File: src/rtl/i2s_rx_frame_buffer.sv
// I2S receive pairer: joins left/right 24-bit samples into 16-bit stereo frames and queues them in a FWFT FIFO.
// Optional macro I2S_RX_ROUND_SAT_EN selects round-and-saturate conversion instead of truncation.
module i2s_rx_frame_buffer #(
    parameter int DEPTH = 4
) (
    input  logic                     lmmi_clk_i,
    input  logic                     reset_n_i,
    input  logic [31:0]              sample_dat_i,
    input  logic                     sample_wr_i,
    input  logic                     ws_i,
    output logic [15:0]              frame_l_o,
    output logic [15:0]              frame_r_o,
    output logic                     frame_valid_o,
    input  logic                     frame_ready_i,
    output logic [$clog2(DEPTH):0]   fifo_level_o,
    output logic                     overflow_o,
    output logic                     align_err_o
);

    localparam int PTR_W = $clog2(DEPTH);
    localparam int LVL_W = PTR_W + 1;

    typedef enum logic {
        WAIT_L = 1'b0,
        WAIT_R = 1'b1
    } state_t;

    state_t             state_reg;
    state_t             state_next;
    logic               latch_left;
    logic               push_req;
    logic               align_set;

    logic [15:0]        conv_sample;
    logic [15:0]        left_reg;
    logic [31:0]        mem_reg [DEPTH];
    logic [PTR_W-1:0]   wr_ptr_reg;
    logic [PTR_W-1:0]   rd_ptr_reg;
    logic [LVL_W-1:0]   level_reg;
    logic               overflow_reg;
    logic               align_err_reg;
    logic               fifo_full;
    logic               do_push;
    logic               do_pop;
    logic [31:0]        head_frame;
    logic               unused_bits;

`ifdef I2S_RX_ROUND_SAT_EN
    logic signed [24:0] rounded;
    logic signed [16:0] shifted;

    // Round half-up at bit 8, then clamp; positive full-scale rounds past 0x7FFF.
    assign rounded = $signed({sample_dat_i[23], sample_dat_i[23:0]}) + 25'sd128;
    assign shifted = rounded[24:8];

    always_comb begin
        conv_sample = shifted[15:0];
        if (shifted > 17'sd32767) begin
            conv_sample = 16'h7FFF;
        end else if (shifted < -17'sd32768) begin
            conv_sample = 16'h8000;
        end
    end

    assign unused_bits = &{1'b0, sample_dat_i[31:24], rounded[7:0]};
`else
    assign conv_sample = sample_dat_i[23:8];
    assign unused_bits = &{1'b0, sample_dat_i[31:24], sample_dat_i[7:0]};
`endif

    always_ff @(posedge lmmi_clk_i) begin
        if (!reset_n_i) begin
            state_reg <= WAIT_L;
        end else begin
            state_reg <= state_next;
        end
    end

    always_comb begin
        state_next = state_reg;
        if (sample_wr_i) begin
            case (state_reg)
                WAIT_L:  if (!ws_i) state_next = WAIT_R;
                WAIT_R:  if (ws_i)  state_next = WAIT_L;
                default: state_next = WAIT_L;
            endcase
        end
    end

    // A second left while waiting for right replaces the held left.
    always_comb begin
        latch_left = 1'b0;
        push_req   = 1'b0;
        align_set  = 1'b0;
        if (sample_wr_i) begin
            case (state_reg)
                WAIT_L: begin
                    if (!ws_i) begin
                        latch_left = 1'b1;
                    end else begin
                        align_set  = 1'b1;
                    end
                end
                WAIT_R: begin
                    if (ws_i) begin
                        push_req   = 1'b1;
                    end else begin
                        latch_left = 1'b1;
                        align_set  = 1'b1;
                    end
                end
                default: ;
            endcase
        end
    end

    assign fifo_full = (level_reg == LVL_W'(DEPTH));
    assign do_pop    = reset_n_i && frame_valid_o && frame_ready_i;
    // A pop in the same cycle frees the slot, so a full FIFO still accepts.
    assign do_push   = reset_n_i && push_req && (!fifo_full || do_pop);

    always_ff @(posedge lmmi_clk_i) begin
        if (do_push) begin
            mem_reg[wr_ptr_reg] <= {left_reg, conv_sample};
        end
    end

    always_ff @(posedge lmmi_clk_i) begin
        if (!reset_n_i) begin
            left_reg      <= '0;
            wr_ptr_reg    <= '0;
            rd_ptr_reg    <= '0;
            level_reg     <= '0;
            overflow_reg  <= 1'b0;
            align_err_reg <= 1'b0;
        end else begin
            if (latch_left) begin
                left_reg <= conv_sample;
            end
            if (align_set) begin
                align_err_reg <= 1'b1;
            end
            if (push_req && !do_push) begin
                overflow_reg <= 1'b1;
            end
            if (do_push) begin
                wr_ptr_reg <= wr_ptr_reg + 1'b1;
            end
            if (do_pop) begin
                rd_ptr_reg <= rd_ptr_reg + 1'b1;
            end
            case ({do_push, do_pop})
                2'b10:   level_reg <= level_reg + 1'b1;
                2'b01:   level_reg <= level_reg - 1'b1;
                default: level_reg <= level_reg;
            endcase
        end
    end

    assign head_frame    = mem_reg[rd_ptr_reg];
    assign frame_valid_o = (level_reg != '0);
    assign frame_l_o     = frame_valid_o ? head_frame[31:16] : 16'h0000;
    assign frame_r_o     = frame_valid_o ? head_frame[15:0]  : 16'h0000;
    assign fifo_level_o  = level_reg;
    assign overflow_o    = overflow_reg;
    assign align_err_o   = align_err_reg;

endmodule

File: config.mk
export PLATFORM = asap7
export DESIGN_NAME = i2s_rx_frame_buffer
export DESIGN_NICKNAME = d
export VERILOG_FILES = /design/src/rtl/i2s_rx_frame_buffer.sv
export SDC_FILE = /design/constraint.sdc
export NUM_CORES = 1
export LEC_CHECK = 0
export BUFFER_PORTS_ARGS = -buffer_cell BUFx2_ASAP7_75t_R
export CAP_MARGIN = 20
export CORE_ASPECT_RATIO = 0.6
export CORE_UTILIZATION = 62
export CORNER = TC
export CTS_BUF_LIST = BUFx8_ASAP7_75t_R
export CTS_CLUSTER_SIZE = 20
export DETAILED_ROUTE_END_ITERATION = 6
export GPL_ROUTABILITY_DRIVEN = 0
export HOLD_SLACK_MARGIN = 10.0
export PLACE_DENSITY = 0.93
export SYNTH_ARGS = -nofsm -noshare
export SYNTH_HDL_FRONTEND = slang
export SYNTH_SLANG_ARGS = --single-unit
File: constraint.sdc
# times in ps, capacitances in fF
create_clock -name lmmi_clk_i -period 315 [get_ports lmmi_clk_i]
set_input_delay 47.25 -clock lmmi_clk_i [delete_from_list [all_inputs] [get_ports lmmi_clk_i]]
set_output_delay 47.25 -clock lmmi_clk_i [all_outputs]
set_load 1 [all_outputs]
File: asap7_excerpts/config.mk
# From asap7/config.mk (excerpt)
# A value set with ?= is a default, which the design's own settings replace.
export DONT_USE_CELLS          = *x1p*_ASAP7* *xp*_ASAP7*
export DONT_USE_CELLS          += SDF* ICG*
export IO_PLACER_H             ?= M4
export IO_PLACER_V             ?= M5
export MIN_ROUTING_LAYER       ?= M2
export MIN_CLK_ROUTING_LAYER   ?= M4
export MAX_ROUTING_LAYER       ?= M7
File: asap7_excerpts/tech.lef
# From asap7/lef/asap7_tech_1x_201209.lef (excerpt)
LAYER M2
  TYPE ROUTING ;
  DIRECTION HORIZONTAL ;
  WIDTH 0.018 ;
  PITCH 0.045 0.036 ;
END M2
LAYER M3
  TYPE ROUTING ;
  DIRECTION VERTICAL ;
  PITCH 0.036 ;
  WIDTH 0.018 ;
END M3
LAYER M4
  TYPE ROUTING ;
  DIRECTION HORIZONTAL ;
  PITCH 0.048 ;
  WIDTH 0.024 ;
END M4
LAYER M5
  TYPE ROUTING ;
  DIRECTION VERTICAL ;
  PITCH 0.048 ;
  WIDTH 0.024 ;
END M5
LAYER M6
  TYPE ROUTING ;
  DIRECTION HORIZONTAL ;
  PITCH 0.064 ;
  WIDTH 0.032 ;
END M6
LAYER M7
  TYPE ROUTING ;
  DIRECTION VERTICAL ;
  PITCH 0.064 ;
  WIDTH 0.032 ;
  TYPE ROUTING ;
  DIRECTION VERTICAL ;
END M7
# From asap7/lef/asap7sc7p5t_28_R_1x_220121a.lef (excerpt)
SITE asap7sc7p5t
  CLASS CORE ;
  SIZE 0.054 BY 0.270 ;
END asap7sc7p5t
File: asap7_excerpts/setRC.tcl
# From asap7/setRC.tcl (excerpt)
# Resistance in kohm and capacitance in fF, per um of wire. Final timing uses extracted values instead.
set_layer_rc -layer M2 -resistance 4.62311E-02 -capacitance 1.84542E-01
set_layer_rc -layer M3 -resistance 3.63251E-02 -capacitance 1.53955E-01
set_layer_rc -layer M4 -resistance 2.03083E-02 -capacitance 1.89434E-01
set_layer_rc -layer M5 -resistance 1.93005E-02 -capacitance 1.71593E-01
set_layer_rc -layer M6 -resistance 1.18619E-02 -capacitance 1.76146E-01
set_layer_rc -layer M7 -resistance 1.25311E-02 -capacitance 1.47030E-01
set_wire_rc -signal -resistance 3.23151E-02 -capacitance 1.73323E-01
set_wire_rc -clock -resistance 5.13971E-02 -capacitance 1.44549E-01
File: asap7_excerpts/cells.lib
/* Parts of the Liberty data used for synthesis and timing (excerpt, values as in the source).
   Cells: for some kinds of gate, the type with the most instances after synthesis (run 1). It also
   covers part of the worst setup path after layout (run 1). Some of that path's arcs have their
   delay table, with only the index points near the path's slews and loads. Further tables are
   examples, with their first few index points only. All files have the units and conditions of the
   first. Everything else is left out. */
/* asap7/lib/NLDM/asap7sc7p5t_INVBUF_RVT_TT_nldm_220122.lib.gz */
library (asap7sc7p5t_INVBUF_RVT_TT_nldm_211120) {
  delay_model : table_lookup;
  capacitive_load_unit (1,ff);
  leakage_power_unit : "1pW";
  time_unit : "1ps";
  voltage_unit : "1V";
  input_threshold_pct_fall : 50;
  input_threshold_pct_rise : 50;
  nom_temperature : 25;
  nom_voltage : 0.7;
  output_threshold_pct_fall : 50;
  output_threshold_pct_rise : 50;
  slew_lower_threshold_pct_fall : 10;
  slew_lower_threshold_pct_rise : 10;
  slew_upper_threshold_pct_fall : 90;
  slew_upper_threshold_pct_rise : 90;
  operating_conditions (PVT_0P7V_25C) {
    process : 1;
    temperature : 25;
    voltage : 0.7;
  }
  lu_table_template (delay_template_7x7_x1) {
    variable_1 : input_net_transition;
    variable_2 : total_output_net_capacitance;
  }
  cell (BUFx12f_ASAP7_75t_R) {
    area : 0.26244;
    pin (Y) {
      direction : output;
      function : "A";
      max_capacitance : 368.64;
      timing () {
        related_pin : "A";
        timing_sense : positive_unate;
        timing_type : combinational;
        cell_fall (delay_template_7x7_x1) {
          index_1 ("20, 40");
          index_2 ("11.52, 23.04");
          values ( \
            "23.9807, 27.9103", \
            "30.0249, 34.0631" \
          );
        }
      }
    }
    pin (A) {
      direction : input;
      capacitance : 2.34288;
    }
  }
  cell (BUFx16f_ASAP7_75t_R) {
    area : 0.32076;
    pin (Y) {
      direction : output;
      function : "A";
      max_capacitance : 737.28;
      timing () {
        related_pin : "A";
        timing_sense : positive_unate;
        timing_type : combinational;
        cell_fall (delay_template_7x7_x1) {
          index_1 ("20, 40");
          index_2 ("11.52, 23.04");
          values ( \
            "26.0495, 29.5001", \
            "32.7554, 36.2602" \
          );
        }
      }
    }
    pin (A) {
      direction : input;
      capacitance : 2.34187;
    }
  }
  cell (BUFx2_ASAP7_75t_R) {
    area : 0.0729;
    pin (Y) {
      direction : output;
      function : "A";
      max_capacitance : 92.16;
      timing () {
        related_pin : "A";
        timing_sense : positive_unate;
        timing_type : combinational;
        cell_fall (delay_template_7x7_x1) {
          index_1 ("5, 10, 20");
          index_2 ("1.44, 2.88, 5.76");
          values ( \
            "18.469, 21.5177, 26.7805", \
            "20.1543, 23.2247, 28.4881", \
            "23.8343, 26.8191, 32.0155" \
          );
        }
      }
    }
    pin (A) {
      direction : input;
      capacitance : 0.534279;
    }
  }
  cell (INVx1_ASAP7_75t_R) {
    area : 0.04374;
    leakage_power () {
      value : 51.1588;
    }
    pin (Y) {
      direction : output;
      function : "!A";
      max_capacitance : 46.08;
    }
    pin (A) {
      direction : input;
      capacitance : 0.619928;
    }
  }
}
/* asap7/lib/NLDM/asap7sc7p5t_OA_RVT_TT_nldm_211120.lib.gz */
library (asap7sc7p5t_OA_RVT_TT_nldm_211120) {
  lu_table_template (delay_template_7x7_x1) {
    variable_1 : input_net_transition;
    variable_2 : total_output_net_capacitance;
  }
  cell (OA211x2_ASAP7_75t_R) {
    area : 0.11664;
    pin (Y) {
      direction : output;
      function : "(A1 * B * C) + (A2 * B * C)";
      max_capacitance : 92.16;
      timing () {
        related_pin : "A2";
        timing_sense : positive_unate;
        timing_type : combinational;
        cell_fall (delay_template_7x7_x1) {
          index_1 ("40, 80");
          index_2 ("1.44, 2.88");
          values ( \
            "42.454, 46.3592", \
            "53.2941, 57.3994" \
          );
        }
      }
    }
    pin (A1) {
      direction : input;
      capacitance : 0.488092;
    }
    pin (A2) {
      direction : input;
      capacitance : 0.516908;
    }
    pin (B) {
      direction : input;
      capacitance : 0.393812;
    }
    pin (C) {
      direction : input;
      capacitance : 0.404454;
    }
  }
  cell (OA21x2_ASAP7_75t_R) {
    area : 0.10206;
    leakage_power () {
      value : 177.822;
    }
    pin (Y) {
      direction : output;
      function : "(A1 * B) + (A2 * B)";
      max_capacitance : 92.16;
      timing () {
        related_pin : "A2";
        timing_sense : positive_unate;
        timing_type : combinational;
        cell_fall (delay_template_7x7_x1) {
          index_1 ("10, 20, 40");
          index_2 ("1.44, 2.88");
          values ( \
            "25.1128, 28.5773", \
            "28.2634, 31.7266", \
            "34.282, 37.7652" \
          );
        }
      }
    }
    pin (A1) {
      direction : input;
      capacitance : 0.554684;
    }
    pin (A2) {
      direction : input;
      capacitance : 0.584891;
    }
    pin (B) {
      direction : input;
      capacitance : 0.572654;
    }
  }
}
/* asap7/lib/NLDM/asap7sc7p5t_SEQ_RVT_TT_nldm_220123.lib */
library (asap7sc7p5t_SEQ_RVT_TT_nldm_220123) {
  lu_table_template (delay_template_7x7) {
    variable_1 : input_net_transition;
    variable_2 : total_output_net_capacitance;
  }
  power_lut_template (passive_power_template_7x1) {
    variable_1 : input_transition_time;
  }
  cell (DFFHQNx1_ASAP7_75t_R) {
    area : 0.2916;
    leakage_power () {
      value : 229.737;
    }
    pin (QN) {
      direction : output;
      function : "IQN";
      max_capacitance : 46.08;
    }
    pin (CLK) {
      direction : input;
      capacitance : 0.474736;
      internal_power () {
        when : "(!D * !QN)";
        fall_power (passive_power_template_7x1) {
          index_1 ("5, 10, 20");
          values ( \
            "0.573837, 0.570405, 0.564506" \
          );
        }
      }
    }
    pin (D) {
      direction : input;
      capacitance : 0.558822;
    }
    ff (IQN,IQNN) {
      clocked_on : "CLK";
      next_state : "!D";
    }
  }
  cell (DFFHQNx3_ASAP7_75t_R) {
    area : 0.32076;
    pin (QN) {
      direction : output;
      function : "IQN";
      max_capacitance : 92.16;
      timing () {
        related_pin : "CLK";
        timing_sense : non_unate;
        timing_type : rising_edge;
        cell_fall (delay_template_7x7) {
          index_1 ("10, 20");
          index_2 ("1.44, 2.88, 5.76");
          values ( \
            "67.3921, 72.3184, 80.1993", \
            "70.7172, 75.6469, 83.527" \
          );
        }
      }
    }
    pin (CLK) {
      direction : input;
      capacitance : 0.475262;
    }
    pin (D) {
      direction : input;
      capacitance : 0.55868;
    }
    ff (IQN,IQNN) {
      clocked_on : "CLK";
      next_state : "!D";
    }
  }
}
* The excerpt's cells in the synthesized netlist (run 1)
** Cells by type
- DFFHQNx1 :: count 156, area of all instances 45.490 µm²
- INVx1 :: count 109, area of all instances 4.768 µm²
- OA21x2 :: count 102, area of all instances 10.410 µm²
- OA211x2 :: count 81, area of all instances 9.448 µm²
- BUFx2 :: count 72, area of all instances 5.249 µm²
- BUFx12f :: count 2, area of all instances 0.525 µm²
- types not in the excerpt (24) :: count 351, area of all instances 38.331 µm²
- all cells :: count 873, area of all instances 114.220 µm²

* Cell delays on the worst setup path of the routed design (run 1)
With extracted wires. A load is pins plus wire; the timer also models wire resistance, so a delay can differ from the table's value at that load.
** Launch
- Path type :: register to output
- Clock arrival at the launching flip-flop :: 64.3 ps
** Arcs
- DFFHQNx3 :: pins CLK->QN, transitions rise->fall, input wire delay 0.0 ps, input transition 18.9 ps, fanout 1, output load 2.40 fF, cell delay 73.6 ps
- BUFx12f :: pins A->Y, transitions fall->fall, input wire delay 0.2 ps, input transition 30.0 ps, fanout 9, output load 22.26 fF, cell delay 28.5 ps
- BUFx16f :: pins A->Y, transitions fall->fall, input wire delay 0.7 ps, input transition 22.1 ps, fanout 24, output load 22.55 fF, cell delay 25.6 ps
- OA211x2 :: pins A2->Y, transitions fall->fall, input wire delay 13.9 ps, input transition 46.9 ps, fanout 1, output load 0.76 fF, cell delay 42.5 ps
- OA21x2 :: pins A2->Y, transitions fall->fall, input wire delay 0.1 ps, input transition 14.0 ps, fanout 1, output load 0.85 fF, cell delay 24.9 ps
- BUFx2 :: pins A->Y, transitions fall->fall, input wire delay 0.1 ps, input transition 9.2 ps, fanout 1, output load 1.22 fF, cell delay 19.4 ps
** End of the path
- Arrival time :: 293.9 ps
- Data required time :: 267.8 ps
- Setup slack :: -26.1 ps

==> results of run 1 <==
cell families after synthesis:
family | synth area share, %
simple gates | 20.8
buf+inv | 12.7
xor+xnor | 0.281
flops | 39.8
compound gates | 26.4
cell usage after synthesis, types with 4 or more instances:
master	number
AND2x2	8
AND3x1	4
AND5x1	60
AO21x1	28
AOI21x1	57
BUFx2	72
BUFx3	10
BUFx6f	17
DFFHQNx1	156
INVx1	109
NAND2x1	68
OA211x2	81
OA21x2	102
OR5x1	68
worst min-delay path by stage:
stage | startpoint | to | depth (start not counted)
3_5_place_dp | mem_reg[0][11] | mem_reg[0][11] | 1
5_1_grt | sample_dat_i[23] | left_reg[15] | 2
6_report | sample_dat_i[8] | left_reg[0] | 2
4_1_cts | sample_dat_i[23] | left_reg[15] | 2
3_3_place_gp | mem_reg[0][11] | mem_reg[0][11] | 1
2_1_floorplan | mem_reg[0][11] | mem_reg[0][11] | 1
metal layers:
| layer | vias up | routed length [um] | track usage (%) |
|---|---|---|---|
| M1 | 3211 | - | - |
| M2 | 4549 | 824 | 31.6 |
| M3 | 1010 | 1220 | 25.5 |
| M4 | 111 | 527 | 4.39 |
| M5 | 6 | 67 | 2.82 |
| M6 | 0 | 6 | 0 |
| M7 | - | 0 | 0 |
worst register-to-register path, delay by kind of cell (launching register included):
kind	cells	stage delay [ps]
flip-flops	1	81
AO/OA/AOI/OAI	1	23
buffers and inverters	2	71
AND/OR/NAND/NOR	2	99
power by group:
group          switching [mW]  internal [mW]
clock network           0.264          0.224
logic                  0.0834          0.116
registers              0.0392          0.654
total                   0.387          0.994
placed cells by master (no fill, tap or decap), types with 4 or more instances in the layout:
| cell type | netlist | layout |
|---|---|---|
| DFFHQNx1 | 156 | 152 |
| INVx1 | 109 | 108 |
| OA21x2 | 102 | 102 |
| OA211x2 | 81 | 81 |
| OR5x1 | 68 | 68 |
| NAND2x1 | 68 | 66 |
| AND5x1 | 60 | 60 |
| AOI21x1 | 57 | 57 |
| BUFx2 | 72 | 50 |
| BUFx3 | 10 | 34 |
| AO21x1 | 28 | 28 |
| BUFx8 | 0 | 19 |
| AND2x2 | 8 | 8 |
| BUFx16f | 0 | 5 |
| INVx3 | 3 | 4 |
| AND3x1 | 4 | 4 |
area by class of cell:
class / count / area share, %
flip-flops and latches: 156 / 37.1
clock buffers: 18 / 2.56
clock inverters: 14 / 1.97
repair buffers: 98 / 8.27
inverters: 113 / 4.12
well taps: 76 / 1.80
multi-input cells: 500 / 44.2
timing repair:
item                                    CTS  global route
pin swaps                                11             0
resized for setup                        15             4
endpoints found under the setup margin   32            33
setup buffers                             1             0
cloned                                    7             0
==> results.py, run 1 <==
metrics = {
    "logic_synthesis": {
        "synth_nets": 910,
        "synth_top_area_share_pct": 39.8,
        "yosysWarnings": 1,
        "yosysTopAreaCell": "DFFHQNx1",
        "ys.flop_type": "DFFHQNx1",
        "synth_area_per_cell_um2": 0.131,
        "ys_async_sr_fraction_pct": 0,
        "ys_top_cells_by_area": "DFFHQNx1 (40%), OA21x2 (9.1%), OA211x2 (8.3%), OR5x1 (6.9%), AND5x1 (6.1%)",
        "netlist_area_um2": 114,
        "synth.distinct_cells": 30,
        "ys_ff_latch": 156,
        "ys_seq_area_share_pct": 39.8,
        "synth_cells": 873,
    },
    "worst_setup_path": {
        "crit_slowest_cell": "DFFHQNx3",
        "cp.arrival_ps": 294,
        "r2r_start": "fifo_level_o[2]",
        "r2r-end": "mem_reg[2][3]",
        "cp_num_cells": 5,
        "worstSetupEndpoint": "frame_l_o[8]",
        "cp_max_fo": 24,
        "crit_family": "flip-flops",
        "crit_path_end_kind": "output port",
        "path_class": "reg2out",
        "start_kind": "flop",
        "path_cells": "BUFx12f > BUFx16f > OA211x2 > OA21x2 > BUFx2",
        "r2r_slack_ps": 30,
        "critPathRequiredTime_ps": 268,
        "rr_worst_depth": 5,
        "path_buf_inv": 3,
        "crit_path_max_incr_delay_ps": 74,
    },
    "sta": {
        "worst-slew-pin-transition_ps": 168,
        "rsz0062_at_grt": "true",
        "fin_skew_ps": 4.37,
        "finalCriticalPeriod_ps": 341,
        "setup_ws_ps": -26.1,
        "report.final.slew_viol_count": 0,
        "tns_ps": -574,
        "finalHoldViolCount": 0,
        "fmax_mhz": 2930,
        "slew_headroom_pct": 47.5,
        "report.final.setup_viol": 32,
        "fin_crit_sh_pct": 108,
        "hold_slack_ps": 20.2,
    },
    "drt": {
        "first_iter_violations": 285,
        "drt-vias-per-instance": 9.11,
        "drcViolationCount": 0,
        "wirelength_mm": 2.65,
        "vias": 8887,
        "wl_per_cell_um": 2.72,
        "ant_nets": 0,
        "dr.pass1.iters": 4,
    },
    "floorplan": {
        "chipWidth_um": 19.5,
        "core_area_um2": 180,
        "chipHeight_um": 12.5,
        "initial_utilization_pct": 63.6,
        "dieArea_um2": 244,
        "row_count": 38,
        "num_io_pins": 75,
    },
    "cts": {
        "cts-root-buf": "BUFx8",
        "clk_pin_slew_ps": 19,
        "htreeDepth": 4,
        "cts_tree": "done",
        "clkSinkCount": 156,
        "clk_latency_ps": 64,
        "cts_hold_repair.buffers": 0,
        "cts_max_path_buffers": 2,
        "cts-buffers-inserted": 17,
    },
    "placed_design": {
        "dp_cells": 935,
        "dpl_cell_area_um2": 115,
        "portBuffers": 58,
        "post-place-ws_ps": 21.2,
        "place_hpwl_mm": 1.55,
    },
    "power_and_ir_drop": {
        "p_leak_nw": 125,
        "p_per_area_nw_per_um2": 11200,
        "ir_drop_v": 0.00421,
        "total_power_mw": 1.38,
    },
    "hold_path": {
        "hold_class": "in2reg",
    },
    "cells_and_area": {
        "fin_util_pct": 68.5,
        "syn2layout_area_growth_pct": 7.59,
        "diodes": 0,
        "largest_reg_flops": 128,
        "drive_gt1_share_pct": 37.8,
        "layoutNonFillerInstCount": 975,
        "fin_area_um2": 123,
        "multi_input_area_um2": 54.3,
        "seq_area_um2": 45.6,
        "nNetsFinal": 923,
        "n_fill_cell": 756,
    },
    "grt": {
        "grt.total_usage_pct": 13.2,
        "overflow": 0,
        "grt_pass1_vias": 7832,
        "grt_max_degree": 126,
        "grt_pass1_wl_mm": 4.08,
    },
    "flow_run": {
        "maxCapViolCount": 0,
    },
    "status": {
        "violations": "setup timing",
        "outcome": "finished, violations left",
    },
}
(Power assumes the default switching activity.)
==> run 2: changes to the inputs <==
Clock period 315 ps to 350 ps, I/O delays scaled along.
==> run 2 against run 1 <==
  * The flow finishes with violations (slew limit, setup timing)
  * Wire length shrank 3.7%
  * Sequential power shrank 9.5%
  * First-iteration DRC count grew 0.70%
  * Critical path depth shrank 1
  * Total power shrank 12%
  * Combinational power shrank 10%
  * Sequential cell count is the same
  * Die area is the same
  * Via count shrank 1.5%
  * Clock skew grew 0.42 ps
  * Final cell count shrank 0.62%
==> results.py, run 2 (synthesized netlist as in run 1, its figures left out) <==
metrics = {
    "worst_setup_path": {
        "crit_path_end_kind": "output port",
        "path_class": "reg2out",
        "cp_max_fo": 48,
        "start_kind": "flop",
        "r2r-end": "mem_reg[3][23]",
        "worstSetupEndpoint": "frame_l_o[3]",
        "cp.arrival_ps": 301,
        "rr_worst_depth": 3,
        "r2r_start": "wr_ptr_reg[1]",
        "critPathRequiredTime_ps": 298,
        "r2r_slack_ps": 41,
    },
    "cts": {
        "htreeDepth": 4,
        "clk_pin_slew_ps": 18,
        "clk_latency_ps": 64,
        "clkSinkCount": 156,
        "cts-buffers-inserted": 17,
        "cts-root-buf": "BUFx8",
        "cts_tree": "done",
        "cts_max_path_buffers": 2,
    },
    "sta": {
        "report.final.slew_viol_count": 7,
        "fmax_mhz": 2830,
        "finalCriticalPeriod_ps": 354,
        "hold_slack_ps": 17.7,
        "fin_crit_sh_pct": 101,
        "fin_skew_ps": 4.79,
        "setup_ws_ps": -3.78,
        "rsz0062_at_grt": "true",
        "report.final.setup_viol": 11,
        "slew_headroom_pct": -0.234,
        "finalHoldViolCount": 0,
        "worst-slew-pin-transition_ps": 321,
    },
    "floorplan": {
        "chipHeight_um": 12.5,
        "core_area_um2": 180,
        "num_io_pins": 75,
        "initial_utilization_pct": 63.6,
        "chipWidth_um": 19.5,
        "row_count": 38,
        "dieArea_um2": 244,
    },
    "flow_run": {
        "maxCapViolCount": 0,
    },
    "placed_design": {
        "portBuffers": 58,
        "place_hpwl_mm": 1.50,
    },
    "grt": {
        "overflow": 0,
        "grt_max_degree": 126,
        "grt_pass1_wl_mm": 3.87,
        "grt.total_usage_pct": 12.3,
        "grt_pass1_vias": 7591,
    },
    "power_and_ir_drop": {
        "total_power_mw": 1.21,
        "ir_drop_v": 0.00375,
        "p_per_area_nw_per_um2": 9980,
        "p_leak_nw": 122,
    },
    "cells_and_area": {
        "nNetsFinal": 918,
        "diodes": 0,
        "n_fill_cell": 786,
        "drive_gt1_share_pct": 39.2,
        "syn2layout_area_growth_pct": 6.31,
        "final_common_cell": "DFFHQNx1",
        "mostFrequentLayoutCells": "DFFHQNx1 (152), INVx1 (108), OA21x2 (102)",
        "largest_reg_flops": 128,
    },
    "drt": {
        "wl_m2_um": 869,
        "drcViolationCount": 0,
        "drt-vias-per-instance": 9.04,
        "vias": 8755,
        "wirelength_mm": 2.55,
        "wl_per_cell_um": 2.63,
        "first_iter_violations": 287,
        "wl_m4_um": 475,
        "dr.pass1.iters": 6,
        "wl_m3_mm": 1.15,
        "ant_nets": 0,
    },
    "hold_path": {
        "hold_class": "in2reg",
    },
    "status": {
        "violations": "slew limit, setup timing",
        "outcome": "finished, violations left",
    },
}
## run 2: layout make-up
cell class              instances  area (um2)  share of cell area, %
inverters                     113        5.06                   4.17
repair buffers                 93        9.03                   7.43
well taps                      76        2.22                   1.83
multi-input cells             500        55.3                   45.5
clock buffers                  18        3.15                   2.59
flip-flops and latches        156        45.6                   37.5
clock inverters                13        1.15                  0.949
## run 2: what timing repair did
item                                    in CTS  in global routing
endpoints found under the setup margin       0                 25
setup buffers                                0                  2
hold buffers                                 0                  0
resized for setup                            0                 32
## run 2: critical path, cell delays in order (launching register included)
cell,delay (ps)
DFFHQNx3,86
BUFx12f,33
OA211x2,50
OA21x2,27
BUFx2,20
## run 2: how the worst min path moves through the flow
stage	endpoint	start	depth (start not counted)
4_1_cts	flop	reset_n_i	3
3_3_place_gp	mem_reg[0][11]	mem_reg[0][11]	1
3_5_place_dp	mem_reg[0][11]	mem_reg[0][11]	1
5_1_grt	flop	reset_n_i	3
2_1_floorplan	mem_reg[0][11]	mem_reg[0][11]	1
6_report	flop	reset_n_i	3
## run 2: layer usage
| metal | up-vias | global-route usage, % | share of wire [%] |
|---|---|---|---|
| M7 | - | 0 | 0 |
| M6 | 0 | 0 | 0 |
| M5 | 0 | 2.15 | 2.0 |
| M4 | 85 | 4.80 | 19 |
| M3 | 900 | 23.3 | 45 |
| M2 | 4570 | 30.0 | 34 |
| M1 | 3200 | - | - |
## run 2: through the flow
stage          TNS (ps)  instances  area [um2]  util [%]  setup slack [ps]
2_1_floorplan         0        873         114         -               105
3_3_place_gp          0        931         114      63.7              56.9
3_5_place_dp          0        931         114      63.7              53.6
4_1_cts               0        962         119      66.1             0.395
5_1_grt            -103        969         121      67.6             -11.4
6_report          -17.5        969         121      67.6             -3.78
## run 2: power breakdown
part | internal, mW | switching, mW
clock network | 0.192 | 0.213
logic | 0.106 | 0.0733
registers | 0.590 | 0.0377
total | 0.888 | 0.324
